**config.mk**
```make
export PLATFORM = asap7
export DESIGN_NAME = nexys_input_scanner_flat
export DESIGN_NICKNAME = d
export VERILOG_FILES = /design/src/rtl/nexys_input_scanner_pkg.sv /design/src/rtl/nexys_input_scanner_if.sv /design/src/rtl/nexys_input_scanner_debounce.sv /design/src/rtl/nexys_input_scanner.sv /design/src/flat_wrapper.sv
export SDC_FILE = /design/constraint.sdc
export NUM_CORES = 1
export LEC_CHECK = 0
export CAP_MARGIN = 20
export CORE_ASPECT_RATIO = 1.25
export CORE_MARGIN = 2
export CORE_UTILIZATION = 45
export CORNER = WC
export DETAILED_ROUTE_END_ITERATION = 6
export DONT_BUFFER_PORTS = 1
export GPL_TIMING_DRIVEN = 0
export SLEW_MARGIN = 10
export SYNTH_ARGS = -nofsm -noshare
export SYNTH_HDL_FRONTEND = slang
export SYNTH_HIERARCHICAL = 1
export SYNTH_MINIMUM_KEEP_SIZE = 0
export SYNTH_SLANG_ARGS = --single-unit
```
**constraint.sdc**
```tcl
# times in ps, capacitances in fF
create_clock -name clk_core -period 390 [get_ports clk_core]
set_input_delay 78 -clock clk_core [delete_from_list [all_inputs] [get_ports clk_core]]
set_output_delay 78 -clock clk_core [all_outputs]
set_load 0.5 [all_outputs]
```
**src/rtl/nexys_input_scanner_pkg.sv**
```systemverilog
// Shared constants for the Nexys A7 board input path: switch/button counts,
// button bit positions and the default debounce interval.
package swervolf_io_pkg;

  localparam int N_SW  = 16;
  localparam int N_BTN = 5;
  localparam int N_IN  = N_SW + N_BTN;

  // 10 ms at a 100 MHz core clock
  localparam int DEBOUNCE_CYCLES_DEFAULT = 1000000;

  localparam int BTN_C = 16;
  localparam int BTN_U = 17;
  localparam int BTN_L = 18;
  localparam int BTN_R = 19;
  localparam int BTN_D = 20;

  // Counter width for a debounce interval; never narrower than one bit.
  function automatic int deb_cnt_w(input int cycles);
    return ($clog2(cycles) < 1) ? 1 : $clog2(cycles);
  endfunction

endpackage

```
**src/rtl/nexys_input_scanner_if.sv**
```systemverilog
// Signal bundle between board-side inputs/CPU controls and the input scanner.
interface nexys_input_scanner_if #(
  parameter int N_IN = 21
);
  // No handshake: every output is a level that is valid on every clk_core cycle;
  // i_clr is a single-cycle pulse and i_clr_mask is only looked at while it is high.
  logic [N_IN-1:0] i_raw;
  logic            i_clr;
  logic [N_IN-1:0] i_clr_mask;
  logic [N_IN-1:0] i_irq_mask;
  logic [N_IN-1:0] o_level;
  logic [N_IN-1:0] o_rise;
  logic [N_IN-1:0] o_fall;
  logic            o_irq;

  modport master (
    output i_raw, i_clr, i_clr_mask, i_irq_mask,
    input  o_level, o_rise, o_fall, o_irq
  );

  modport slave (
    input  i_raw, i_clr, i_clr_mask, i_irq_mask,
    output o_level, o_rise, o_fall, o_irq
  );
endinterface

```
**src/rtl/nexys_input_scanner_debounce.sv**
```systemverilog
// One-bit synchronizer + debouncer: accepts a new level after it has been
// stable for DEBOUNCE_CYCLES samples and pulses accept_rise/accept_fall once.
module io_debounce_bit
  import swervolf_io_pkg::*;
#(
  parameter int   DEBOUNCE_CYCLES = DEBOUNCE_CYCLES_DEFAULT,
  parameter logic RESET_BIT       = 1'b0
) (
  input  logic clk_core,
  input  logic rstn,
  input  logic raw,
  output logic level,
  output logic accept_rise,
  output logic accept_fall
);

  localparam int            CW       = deb_cnt_w(DEBOUNCE_CYCLES);
  localparam logic [CW-1:0] CNT_LAST = CW'(DEBOUNCE_CYCLES - 1);

  logic          s1;
  logic          s2;
  logic [CW-1:0] cnt;
  logic          accept;

  // The counter is cleared on acceptance, so it never needs to wrap.
  assign accept      = (s2 != level) && (cnt == CNT_LAST);
  assign accept_rise = accept & s2;
  assign accept_fall = accept & ~s2;

  always_ff @(posedge clk_core or negedge rstn) begin
    if (!rstn) begin
      s1    <= RESET_BIT;
      s2    <= RESET_BIT;
      level <= RESET_BIT;
      cnt   <= '0;
    end else begin
      s1 <= raw;
      s2 <= s1;
      if (s2 == level) begin
        cnt <= '0;
      end else if (accept) begin
        level <= s2;
        cnt   <= '0;
      end else begin
        cnt <= cnt + CW'(1);
      end
    end
  end

endmodule

```
**src/rtl/nexys_input_scanner.sv**
```systemverilog
// Board input scanner: per-bit debounce, sticky rise/fall event capture with
// masked clear, and a registered maskable level interrupt.
module nexys_input_scanner
  import swervolf_io_pkg::*;
#(
  parameter int              N_IN            = swervolf_io_pkg::N_IN,
  parameter int              DEBOUNCE_CYCLES = DEBOUNCE_CYCLES_DEFAULT,
  parameter logic [N_IN-1:0] RESET_LEVEL     = '0
) (
  input  logic                  clk_core,
  input  logic                  rstn,
  nexys_input_scanner_if.slave  bus
);

  logic [N_IN-1:0] level;
  logic [N_IN-1:0] acc_rise;
  logic [N_IN-1:0] acc_fall;
  logic [N_IN-1:0] rise_q;
  logic [N_IN-1:0] fall_q;
  logic [N_IN-1:0] clr_vec;
  logic            irq_q;

  for (genvar g = 0; g < N_IN; g++) begin : g_bit
    io_debounce_bit #(
      .DEBOUNCE_CYCLES (DEBOUNCE_CYCLES),
      .RESET_BIT       (RESET_LEVEL[g])
    ) u_deb (
      .clk_core    (clk_core),
      .rstn        (rstn),
      .raw         (bus.i_raw[g]),
      .level       (level[g]),
      .accept_rise (acc_rise[g]),
      .accept_fall (acc_fall[g])
    );
  end

  assign clr_vec = bus.i_clr ? bus.i_clr_mask : '0;

  // A new event is OR-ed in after the clear, so a coincident set wins.
  always_ff @(posedge clk_core or negedge rstn) begin
    if (!rstn) begin
      rise_q <= '0;
      fall_q <= '0;
      irq_q  <= 1'b0;
    end else begin
      rise_q <= (rise_q & ~clr_vec) | acc_rise;
      fall_q <= (fall_q & ~clr_vec) | acc_fall;
      irq_q  <= |((rise_q | fall_q) & bus.i_irq_mask);
    end
  end

  assign bus.o_level = level;
  assign bus.o_rise  = rise_q;
  assign bus.o_fall  = fall_q;
  assign bus.o_irq   = irq_q;

endmodule
```
**src/flat_wrapper.sv**
```systemverilog
// flat-port wrapper written by rule: the top's interface ports become plain ports
module nexys_input_scanner_flat import swervolf_io_pkg::*;
#(
  parameter int              N_IN            = swervolf_io_pkg::N_IN,
  parameter int              DEBOUNCE_CYCLES = DEBOUNCE_CYCLES_DEFAULT,
  parameter logic [N_IN-1:0] RESET_LEVEL     = '0
)
  (clk_core, rstn, bus_i_raw, bus_i_clr, bus_i_clr_mask, bus_i_irq_mask, bus_o_level, bus_o_rise, bus_o_fall, bus_o_irq);
  nexys_input_scanner_if #(.N_IN(N_IN)) bus_i ();
  input  logic clk_core;
  input  logic rstn;
  input wire logic [$bits(bus_i.i_raw)-1:0] bus_i_raw;
  input wire logic [$bits(bus_i.i_clr)-1:0] bus_i_clr;
  input wire logic [$bits(bus_i.i_clr_mask)-1:0] bus_i_clr_mask;
  input wire logic [$bits(bus_i.i_irq_mask)-1:0] bus_i_irq_mask;
  output wire logic [$bits(bus_i.o_level)-1:0] bus_o_level;
  output wire logic [$bits(bus_i.o_rise)-1:0] bus_o_rise;
  output wire logic [$bits(bus_i.o_fall)-1:0] bus_o_fall;
  output wire logic [$bits(bus_i.o_irq)-1:0] bus_o_irq;
  assign bus_i.i_raw = bus_i_raw;
  assign bus_i.i_clr = bus_i_clr;
  assign bus_i.i_clr_mask = bus_i_clr_mask;
  assign bus_i.i_irq_mask = bus_i_irq_mask;
  assign bus_o_level = bus_i.o_level;
  assign bus_o_rise = bus_i.o_rise;
  assign bus_o_fall = bus_i.o_fall;
  assign bus_o_irq = bus_i.o_irq;
  nexys_input_scanner #(.N_IN(N_IN), .DEBOUNCE_CYCLES(DEBOUNCE_CYCLES), .RESET_LEVEL(RESET_LEVEL)) u_core (.clk_core(clk_core), .rstn(rstn), .bus(bus_i));
endmodule
```
======== After elaboration in Yosys (flattened, before gate mapping) ========
Index checks and enable logic that the tools add are counted.
cells by class
  $add $sub $neg .......................... 21
  muxes and demuxes ....................... 43
  bitwise operators ....................... 91
  equal/unequal tests ..................... 63
  reduce and logical (&&, ||, !) cells .... 43
operator list
  operator                                                         number
  20-bit two-way mux                                               42
  20-bit by 1-bit adder with 20-bit output, second input constant  21
  20-bit == test, second input constant                            21
  21-bit AND                                                       3
  21-bit OR                                                        3
  1-bit AND                                                        42
  1-bit inverter                                                   42
  2-bit AND reduction                                              21
  1-bit == test                                                    21
  1-bit logical AND                                                21
  21-bit two-way mux                                               1
  1-bit inequality test                                            21
  21-bit inverter                                                  1
  21-bit OR reduction                                              1
word-level totals
  word-level logic and storage cells ...... 348
  output and inout bits ................... 64
  register bits ........................... 526

======== Longest topological paths before layout ========
Gate-level depths: netlist of run 1.
  word-level depth ........................ 4
  depth in mapped cells ................... 5
  depth with buffers taken out ............ 5

======== Modules after synthesis ========
The synthesis of run 1 kept the hierarchy.
by module, submodules not included
  module               cells an instance  instances  area an instance (um^2)  sequential area each (um^2)
  io_debounce_bit      114                21         17.802                   8.719
  nexys_input_scanner  182                1          27.148                   16.300

======== Least setup slack after synthesis of run 1 ========
OpenSTA, ideal clock, no wires.
  kind .................................... register to register
  start ................................... register u_core.g_bit[0].u_deb.cnt[1]
  end ..................................... register u_core.rise_q[0], in the netlist u_core/bus.o_rise[0]
  clock period less this slack ............ 435.7 ps
  arrival ................................. 401.1 ps
  path buffers ............................ 0
  cell stages (with the launch flop) ...... 6
  setup slack ............................. -45.7 ps
  setup time .............................. 34.7 ps
  path through ............................ DFFASRHQNx1 OR5x2 OR5x1 OR5x1 INVx2 AO21x1
between the ends
  longest elaborated chain between the ends .. 4
RTL lines
  element                       RTL line                            RTL
  start: declaration            nexys_input_scanner_debounce.sv:22  logic [CW-1:0] cnt;
  start signal: assignment      nexys_input_scanner_debounce.sv:45  cnt <= cnt + CW'(1);
  20-bit == test                nexys_input_scanner_debounce.sv:26  assign accept = (s2 != level) && (cnt == CNT_LAST);
  1-bit logical AND             nexys_input_scanner_debounce.sv:26
  1-bit AND                     nexys_input_scanner_debounce.sv:27  assign accept_rise = accept & s2;
  named net u_core.acc_rise[0]  nexys_input_scanner.sv:16           logic [N_IN-1:0] acc_rise;
  21-bit OR                     nexys_input_scanner.sv:46           rise_q <= (rise_q & ~clr_vec) | acc_rise;
  end signal: assignment        nexys_input_scanner.sv:46
  end: declaration              nexys_input_scanner.sv:18           logic [N_IN-1:0] rise_q;
The timed path passes the listed nets, and every way through them passes these cells.
A chain may end at the register's enable or synchronous reset.

======== Worst setup path in the final report of run 1 ========
  start ................................... register u_core.g_bit[19].u_deb.cnt[3]
  end ..................................... register u_core.rise_q[19], in the netlist u_core/bus.o_rise[19]
between the ends
  longest elaborated chain between the ends .. 4
RTL lines
  element                        RTL line
  start: declaration             nexys_input_scanner_debounce.sv:22
  start signal: assignment       nexys_input_scanner_debounce.sv:45
  20-bit == test                 nexys_input_scanner_debounce.sv:26
  1-bit logical AND              nexys_input_scanner_debounce.sv:26
  1-bit AND                      nexys_input_scanner_debounce.sv:27
  named net u_core.acc_rise[19]  nexys_input_scanner.sv:16
  21-bit OR                      nexys_input_scanner.sv:46
The timed path passes the listed nets, and every way through them passes these cells.

==> impl_results.md, run 1 <==
- Final WL: around 8000 um
- CTS tree: built
- Longest Clk Path Bufs: 3
- Area of the die: between 1000 and 1500 um^2
- RSZ-0062 raised after global routing: true
- Hold depth: 5
- M3 Usage GRT: a little under a fifth
- Sum Neg Setup Slack: -6554 ps
- Routed WL per cell: a little over 2 um
- Vias in the first global route: around 26000
- Tightest Pin Transition: 218 ps
- Synth Area per Inst: around 0.16 um^2
- Reg2Reg Depth: 5
- GRT overflow: 0
- Worst setup margin: -45.2 ps
- Global Route M4 Usage: 1.52%
- DR DRC count: 0
- Power density cells: 3870 nW/um^2
- Rel. slew slack: roughly a third
- Clock sink total: about 530
- Clk slew on worst S/H paths: roughly 25 ps
- CP bufs+invs: 1
- Crit. End Element: register
- Design area: a little under 500 um^2
- Post-route antenna net violation count: 0
- Maximum Capacitance Violations: 0
- Worst VDD drop: 0.00423 V
- Status: finished, violations left
- Core ar.: 884 um^2
- Busiest grt layer: M2
- P_leak: roughly 5300 nW
- Synth top area cells: DFFASRHQNx1 (50%), AND3x1 (4.6%), NAND2x1 (3.8%)
- Cell count after synthesis: between 2000 and 3000
- H-tree levels: 1
- Global Route Usage Sum: around 8.1%
- CP max-delay cell: OR5x2
- Number of CTS-inserted buffers: 30
- Final core utilization: ~55%
- TritonRoute pass-1 iters: 4
- Starting Density: between 40% and 50%
- Starting DRT DRC Count: 568
- Post-Route Skew: between 15 and 20 ps
- Final RePlAce weighted congestion: about 0.56
- Critical path data required time: between 500 and 600 ps
- CP arrival: roughly 550 ps
- Worst path cell trace: OR5x2 > OR5x1 > OR5x1 > INVx2 > AO21x1
- Max Freq: 2.30 GHz
- WS Path Type: register to register
- Gate family responsible for the most delay along the worst path: simple AND/OR/NAND/NOR gates
- Synth top area share: about half
- Failing checks: setup timing
- Rows: around 120
- WL M4: around 580 um
- Buffers on Ports: 0
- Skew-Pair Late Insertion Delay: 149 ps
- Worst Path Max Fanout: 3
- Die Y-Extent: around 37 um
- Die X-Extent: roughly 31 um
- Worst hold slack: 13.9 ps
- Total power: 1.89 mW
- CP most frequent cell: OR5x1
- Ports: 130
- Final hold vios: 0
- Final setup violation count: about 300
- Cell Count, Final, Fillers Out: around 3900
- DP Cell Count: around 3400
- WP depth: 5
- Max Slew Vio Count: 0
- Grt M2 use: 18.6%
- Area post-placement: between 400 and 500 um^2
- Root buffer cell: BUFx8
- Largest net degree at the start of global routing: ~150
- Routed length on M2: 2960 um
- Place WS: -70.9 ps
- CP peak stage delay: between 100 and 150 ps
- Antenna diodes: 0
- CP Launch Type: register
- Largest area contributor in the netlist: DFFASRHQNx1
- Hold Path Class: input pin to register
- DR WL M3: 4320 um
- Seq/Total Area, Yosys: 49.7%
- Area growth syn-to-layout: 22.0%
- Total number of vias: between 20000 and 30000
- First-pass GRT wire length: approximately 13000 um
- Final Critical Period: ~440 ps
- Share of layout cells above drive strength 1: around 32%
- Nets: approximately 3600
- Hpwl dp: between 5000 and 6000 um
- Vias per cell: between 7 and 8
- Synthesis Warnings: 54
- Synth cell types: 34
- Synth Register Bits: ~530
- Tcrit/Tclk final: 112%
- Mapped cell area: 401 um^2
==> kinds of logic after synthesis <==
family / after synthesis / synth area share [%]
flops: 526 / 49.7
compound gates: 332 / 10.0
other cells: 22 / 0.240
simple gates: 1168 / 29.5
xor+xnor: 126 / 5.12
buf+inv: 402 / 5.36
==> layout by cell type, fill, tap and decap left out, types with 86 or more instances in the layout <==
cell         netlist  routed
NAND2x1          176     170
TIEHIx1           22     526
BUFx2             44     417
AND3x1           210     210
AO21x1           105     105
OR4x1            107     107
INVx1            304     296
OR3x1            148     141
OAI21x1          105     105
AND2x2           105     105
OR5x1             86      86
DFFASRHQNx1      526     526
==> cell usage after synthesis <==
library cell	number
OA211x2	21
BUFx2	44
OR4x1	107
OAI21x1	105
TIEHIx1	22
INVx3	1
OA31x2	21
AO22x1	4
OR5x1	86
OR2x2	42
XNOR2x1	21
OR4x2	42
XNOR2x2	42
NOR3x1	21
AND2x4	21
NOR2x1	42
OR5x2	21
AO31x2	21
OA21x2	13
INVx1	304
AND5x2	21
AND3x1	210
DFFASRHQNx1	526
AND5x1	63
AO21x1	105
NAND2x1	176
XOR2x2	63
OR3x1	148
AND3x2	42
AOI21x1	42
INVx2	32
BUFx6f	21
AND2x2	105
OR2x4	21
==> worst reg2reg max path: cells and delay by family (launching register included) <==
kind | cells | stage delay (ps)
AND/OR/NAND/NOR | 3 | 266
AO/OA/AOI/OAI | 1 | 25
buffers and inverters | 1 | 15
flip-flops | 1 | 94
==> final timing paths <==
kind	slack (ps)	end	startpoint
max in group asynchronous	30	u_core/g_bit[1].u_deb/cnt[7]	rstn
worst max-delay path	-45	u_core/bus.o_rise[19]	u_core/g_bit[19].u_deb/cnt[3]
min in group asynchronous	34	u_core/g_bit[12].u_deb/cnt[10]	rstn
worst min register to register	60	u_core/g_bit[18].u_deb/s2	u_core/g_bit[18].u_deb/s1
worst min-delay path	14	u_core/bus.o_fall[17]	bus_i_clr_mask[17]
worst max register to register	-45	u_core/bus.o_rise[19]	u_core/g_bit[19].u_deb/cnt[3]
==> per-layer routing <==
metal / vias to the layer above / part of all wire, %
M2: 16038 / 37
M6: 0 / 0
M5: 2 / 1.8
M1: 10442 / -
M7: - / 0
M4: 136 / 7.2
M3: 1271 / 54
==> layout make-up <==
type | count | area (um^2)
fill | 4419 | 395
sequential | 526 | 199
multi-input combinational | 1626 | 183
timing repair buffer | 491 | 42.7
tie | 526 | 23.0
inverter | 337 | 15.5
clock buffer | 49 | 12.4
tap | 308 | 8.98
buffer | 39 | 4.24
clock inverter | 6 | 0.525
==> registers in the layout, indices dropped and copies added (netlist names) <==
signal and count:
u_core/bus.o_fall 21, u_core/bus.o_irq 1, u_core/bus.o_rise 21, u_core/g_bit.u_deb/cnt 420, u_core/g_bit.u_deb/level 21, u_core/g_bit.u_deb/s1 21, u_core/g_bit.u_deb/s2 21
==> what timing repair did <==
| item | CTS | global route |
|---|---|---|
| setup buffers | 227 | 73 |
| pin swaps | 203 | 124 |
| hold buffers | 173 | 3 |
| endpoints found under the hold margin | 202 | 3 |
| endpoints found under the setup margin | 357 | 350 |
| gates cloned | 4 | 2 |
==> power breakdown <==
part | internal, mW | switching, mW
logic | 0.0727 | 0.106
registers | 0.740 | 0.0103
clock network | 0.527 | 0.431
total | 1.34 | 0.547
Note: power is estimated with default switching activity, not from simulation.
==> run 2: changes to the inputs <==
--- a/config.mk
+++ b/config.mk
@@ -8,11 +8,12 @@
 export CAP_MARGIN = 20
 export CORE_ASPECT_RATIO = 1.25
 export CORE_MARGIN = 2
-export CORE_UTILIZATION = 45
+export CORE_UTILIZATION = 51
 export CORNER = WC
 export DETAILED_ROUTE_END_ITERATION = 6
 export DONT_BUFFER_PORTS = 1
 export GPL_TIMING_DRIVEN = 0
+export PLACE_DENSITY = 0.71
 export SLEW_MARGIN = 10
 export SYNTH_ARGS = -nofsm -noshare
 export SYNTH_HDL_FRONTEND = slang
==> run 2 against run 1 <==
Against the previous run:
- the flow finishes with violations (slew limit, setup timing)
- combinational power fell by 5%
- core utilization rose by 6.6 points
- first-iteration DRC count rose by 32%
- power fell by 5.3%
- largest power group unchanged
- global-route usage rose by 0.60 points
- die area fell by 10%
- critical path depth did not move
- count of clock-buffer cells in the layout fell by 11
- wire length fell by 2.4%
==> impl_results.md, run 2 (synthesized netlist as in run 1, its figures left out) <==
- Status: finished, violations left
- Failing checks: slew limit, setup timing
- Vias in the first global route: 26097 (+0.54%)
- CP arrival: 555 ps (+5 ps)
- Skew-Pair Late Insertion Delay: 145 ps (-5 ps)
- Buffers on Ports: 0 (unchanged)
- Worst setup margin: -53.0 ps (-7.80 ps)
- Core ar.: 776 um^2 (-12%)
- Routed WL per cell: 2.06 um (+0.40%)
- Ports: 130 (unchanged)
- Die Y-Extent: 35.4 um (-5.4%)
- Grt M2 use: 19.7% (+1.1 points)
- Hold Path Class: input pin to asynchronous set/reset pin
- Most frequent cells in the layout: DFFASRHQNx1 (526), TIEHIx1 (526), BUFx2 (391)
- Clk slew on worst S/H paths: 25 ps (about the same)
- Final hold vios: 0 (unchanged)
- Final WL: 7810 um (-2.4%)
- Final RePlAce weighted congestion: 0.587 (+4.0%)
- Post-Route Skew: 16.4 ps (-0.496 ps)
- Final setup violation count: 300 (+1.7%)
- H-tree levels: 1 (unchanged)
- Area of the die: 1030 um^2 (-10%)
- Largest net degree at the start of global routing: 171 (+17%)
- Area growth syn-to-layout: 19.9%
- Worst reg2reg setup slack: -53 ps (-8 ps)
- Share of layout cells above drive strength 1: 31.2% (-0.77 points)
- Power density cells: 3720 nW/um^2 (-3.7%)
- Longest Clk Path Bufs: 3 (unchanged)
- Seq. cell area: 199 um^2 (unchanged)
- TritonRoute pass-1 iters: 4 (unchanged)
- Reg2Reg Depth: 5 (unchanged)
- RSZ-0062 raised after global routing: true
- Nets: 3611 (-0.88%)
- Rows: 115 (-6.5%)
- Reg2reg start: u_core/g_bit[13].u_deb/cnt[0]
- Largest register FFs: 420 (unchanged)
- R2R Path End: u_core/bus.o_rise[13]
- Max Slew Vio Count: 72 (+72)
- Die X-Extent: 29.1 um (-5.3%)
- Final Critical Period: 443 ps (+7.80 ps)
- Global Route M4 Usage: 1.63% (+0.11 points)
- Worst hold slack: 4.09 ps (-9.76 ps)
- Tcrit/Tclk final: 114% (+2.0 points)
- Root buffer cell: BUFx8
- Total power: 1.79 mW (-5.3%)
- Total number of vias: 28066 (+0.63%)
- First-pass GRT wire length: 12600 um (-1.9%)
- Max Freq: 2.26 GHz (-1.8%)
- P_leak: 5160 nW (-2.2%)
- Antenna diodes: 0 (unchanged)
- WS Path Type: register to register
- Maximum Capacitance Violations: 0 (unchanged)
- Multi-input gate area: 182 um^2 (-0.30%)
- Busiest grt layer: M2
- Post-route antenna net violation count: 0 (unchanged)
- M3 Usage GRT: 19.5% (+1.3 points)
- Clock sink total: 526 (unchanged)
- Number of CTS-inserted buffers: 29 (-3.3%)
- Global Route Usage Sum: 8.74% (+0.60 points)
- CTS tree: built
- Starting Density: 51.7% (+6.3 points)
- Fillers: 3618 (-18%)
- Rel. slew slack: -7.46% (-39 points)
- CP Launch Type: register
- Critical path data required time: 502 ps (-3 ps)
- Sum Neg Setup Slack: -7031 ps (-477 ps)
- Worst Path Max Fanout: 5 (+2)
- Reg with most FFs: u_core/g_bit.u_deb/cnt
- Tightest Pin Transition: 344 ps (+126 ps)
- Crit. End Element: register
- Vias per cell: 7.39 (+3.6%)
- GRT overflow: 0 (unchanged)
- DR DRC count: 0 (unchanged)
- Starting DRT DRC Count: 750 (+32%)
- Worst VDD drop: 0.00347 V (-18%)
- Hpwl dp: 5330 um (-2.5%)
## run 2: area by class of cell
cell class / count / area share [%]
Sequential cell: 526 / 41.5
Multi-Input combinational cell: 1626 / 37.8
Timing Repair Buffer: 462 / 8.15
Tie cell: 526 / 4.78
Inverter: 337 / 3.21
Clock buffer: 38 / 2.08
Tap cell: 230 / 1.39
Buffer: 37 / 0.822
Clock inverter: 15 / 0.255
## run 2: timing repair
| action | CTS | global route |
|---|---|---|
| setup buffers | 228 | 62 |
| setup endpoints to repair | 357 | 339 |
| pin swaps | 195 | 147 |
| endpoints found under the hold margin | 231 | 2 |
| resized for setup | 84 | 80 |
| hold buffers | 161 | 3 |
| gates cloned | 5 | 1 |
## run 2: per-stage QoR
| stage | cells | area, um^2 | setup WS (ps) | utilization (%) |
|---|---|---|---|---|
| after global routing | 3797 | 481 | -59.9 | 61.9 |
| after CTS | 3739 | 473 | -53.2 | 61.0 |
| after detailed placement | 3314 | 431 | -70.3 | 55.6 |
| after floorplan | 3080 | 423 | -37.7 | - |
| final | 3797 | 481 | -53.0 | 61.9 |
| after global placement | 3310 | 430 | -67.7 | 55.4 |
## run 2: how the worst max path moves through the flow
stage / start / cells after the start / slack (ps) / endpoint
global route: u_core/g_bit[13].u_deb/cnt[0] / 5 / -60 / u_core/bus.o_rise[13]
floorplan: u_core/g_bit[0].u_deb/cnt[1] / 5 / -38 / u_core/bus.o_rise[0]
detailed placement: u_core/g_bit[12].u_deb/cnt[0] / 5 / -70 / u_core/bus.o_rise[12]
CTS: u_core/g_bit[13].u_deb/cnt[0] / 6 / -53 / u_core/g_bit[13].u_deb/cnt[11]
finish: u_core/g_bit[13].u_deb/cnt[0] / 5 / -53 / u_core/bus.o_rise[13]
global placement: u_core/g_bit[12].u_deb/cnt[0] / 5 / -68 / u_core/bus.o_rise[12]
## run 2: per-layer routing
layer / wire [um] / vias to the layer above
M1: - / 10386
M2: 2720 / 15843
M3: 4210 / 1663
M4: 694 / 172
M5: 182 / 2
M6: 0 / 0
M7: 0 / -
## run 2: critical path, stage by stage, from the launching register on
cell and delay [ps]:
DFFASRHQNx1 115, OR5x2 95, OR5x1 84, OR5x1 76, INVx2 17, AO21x1 24
## run 2: power by group
group	switching [mW]	internal, mW
registers	0.0102	0.739
logic	0.105	0.0652
clock network	0.429	0.436
total	0.544	1.24
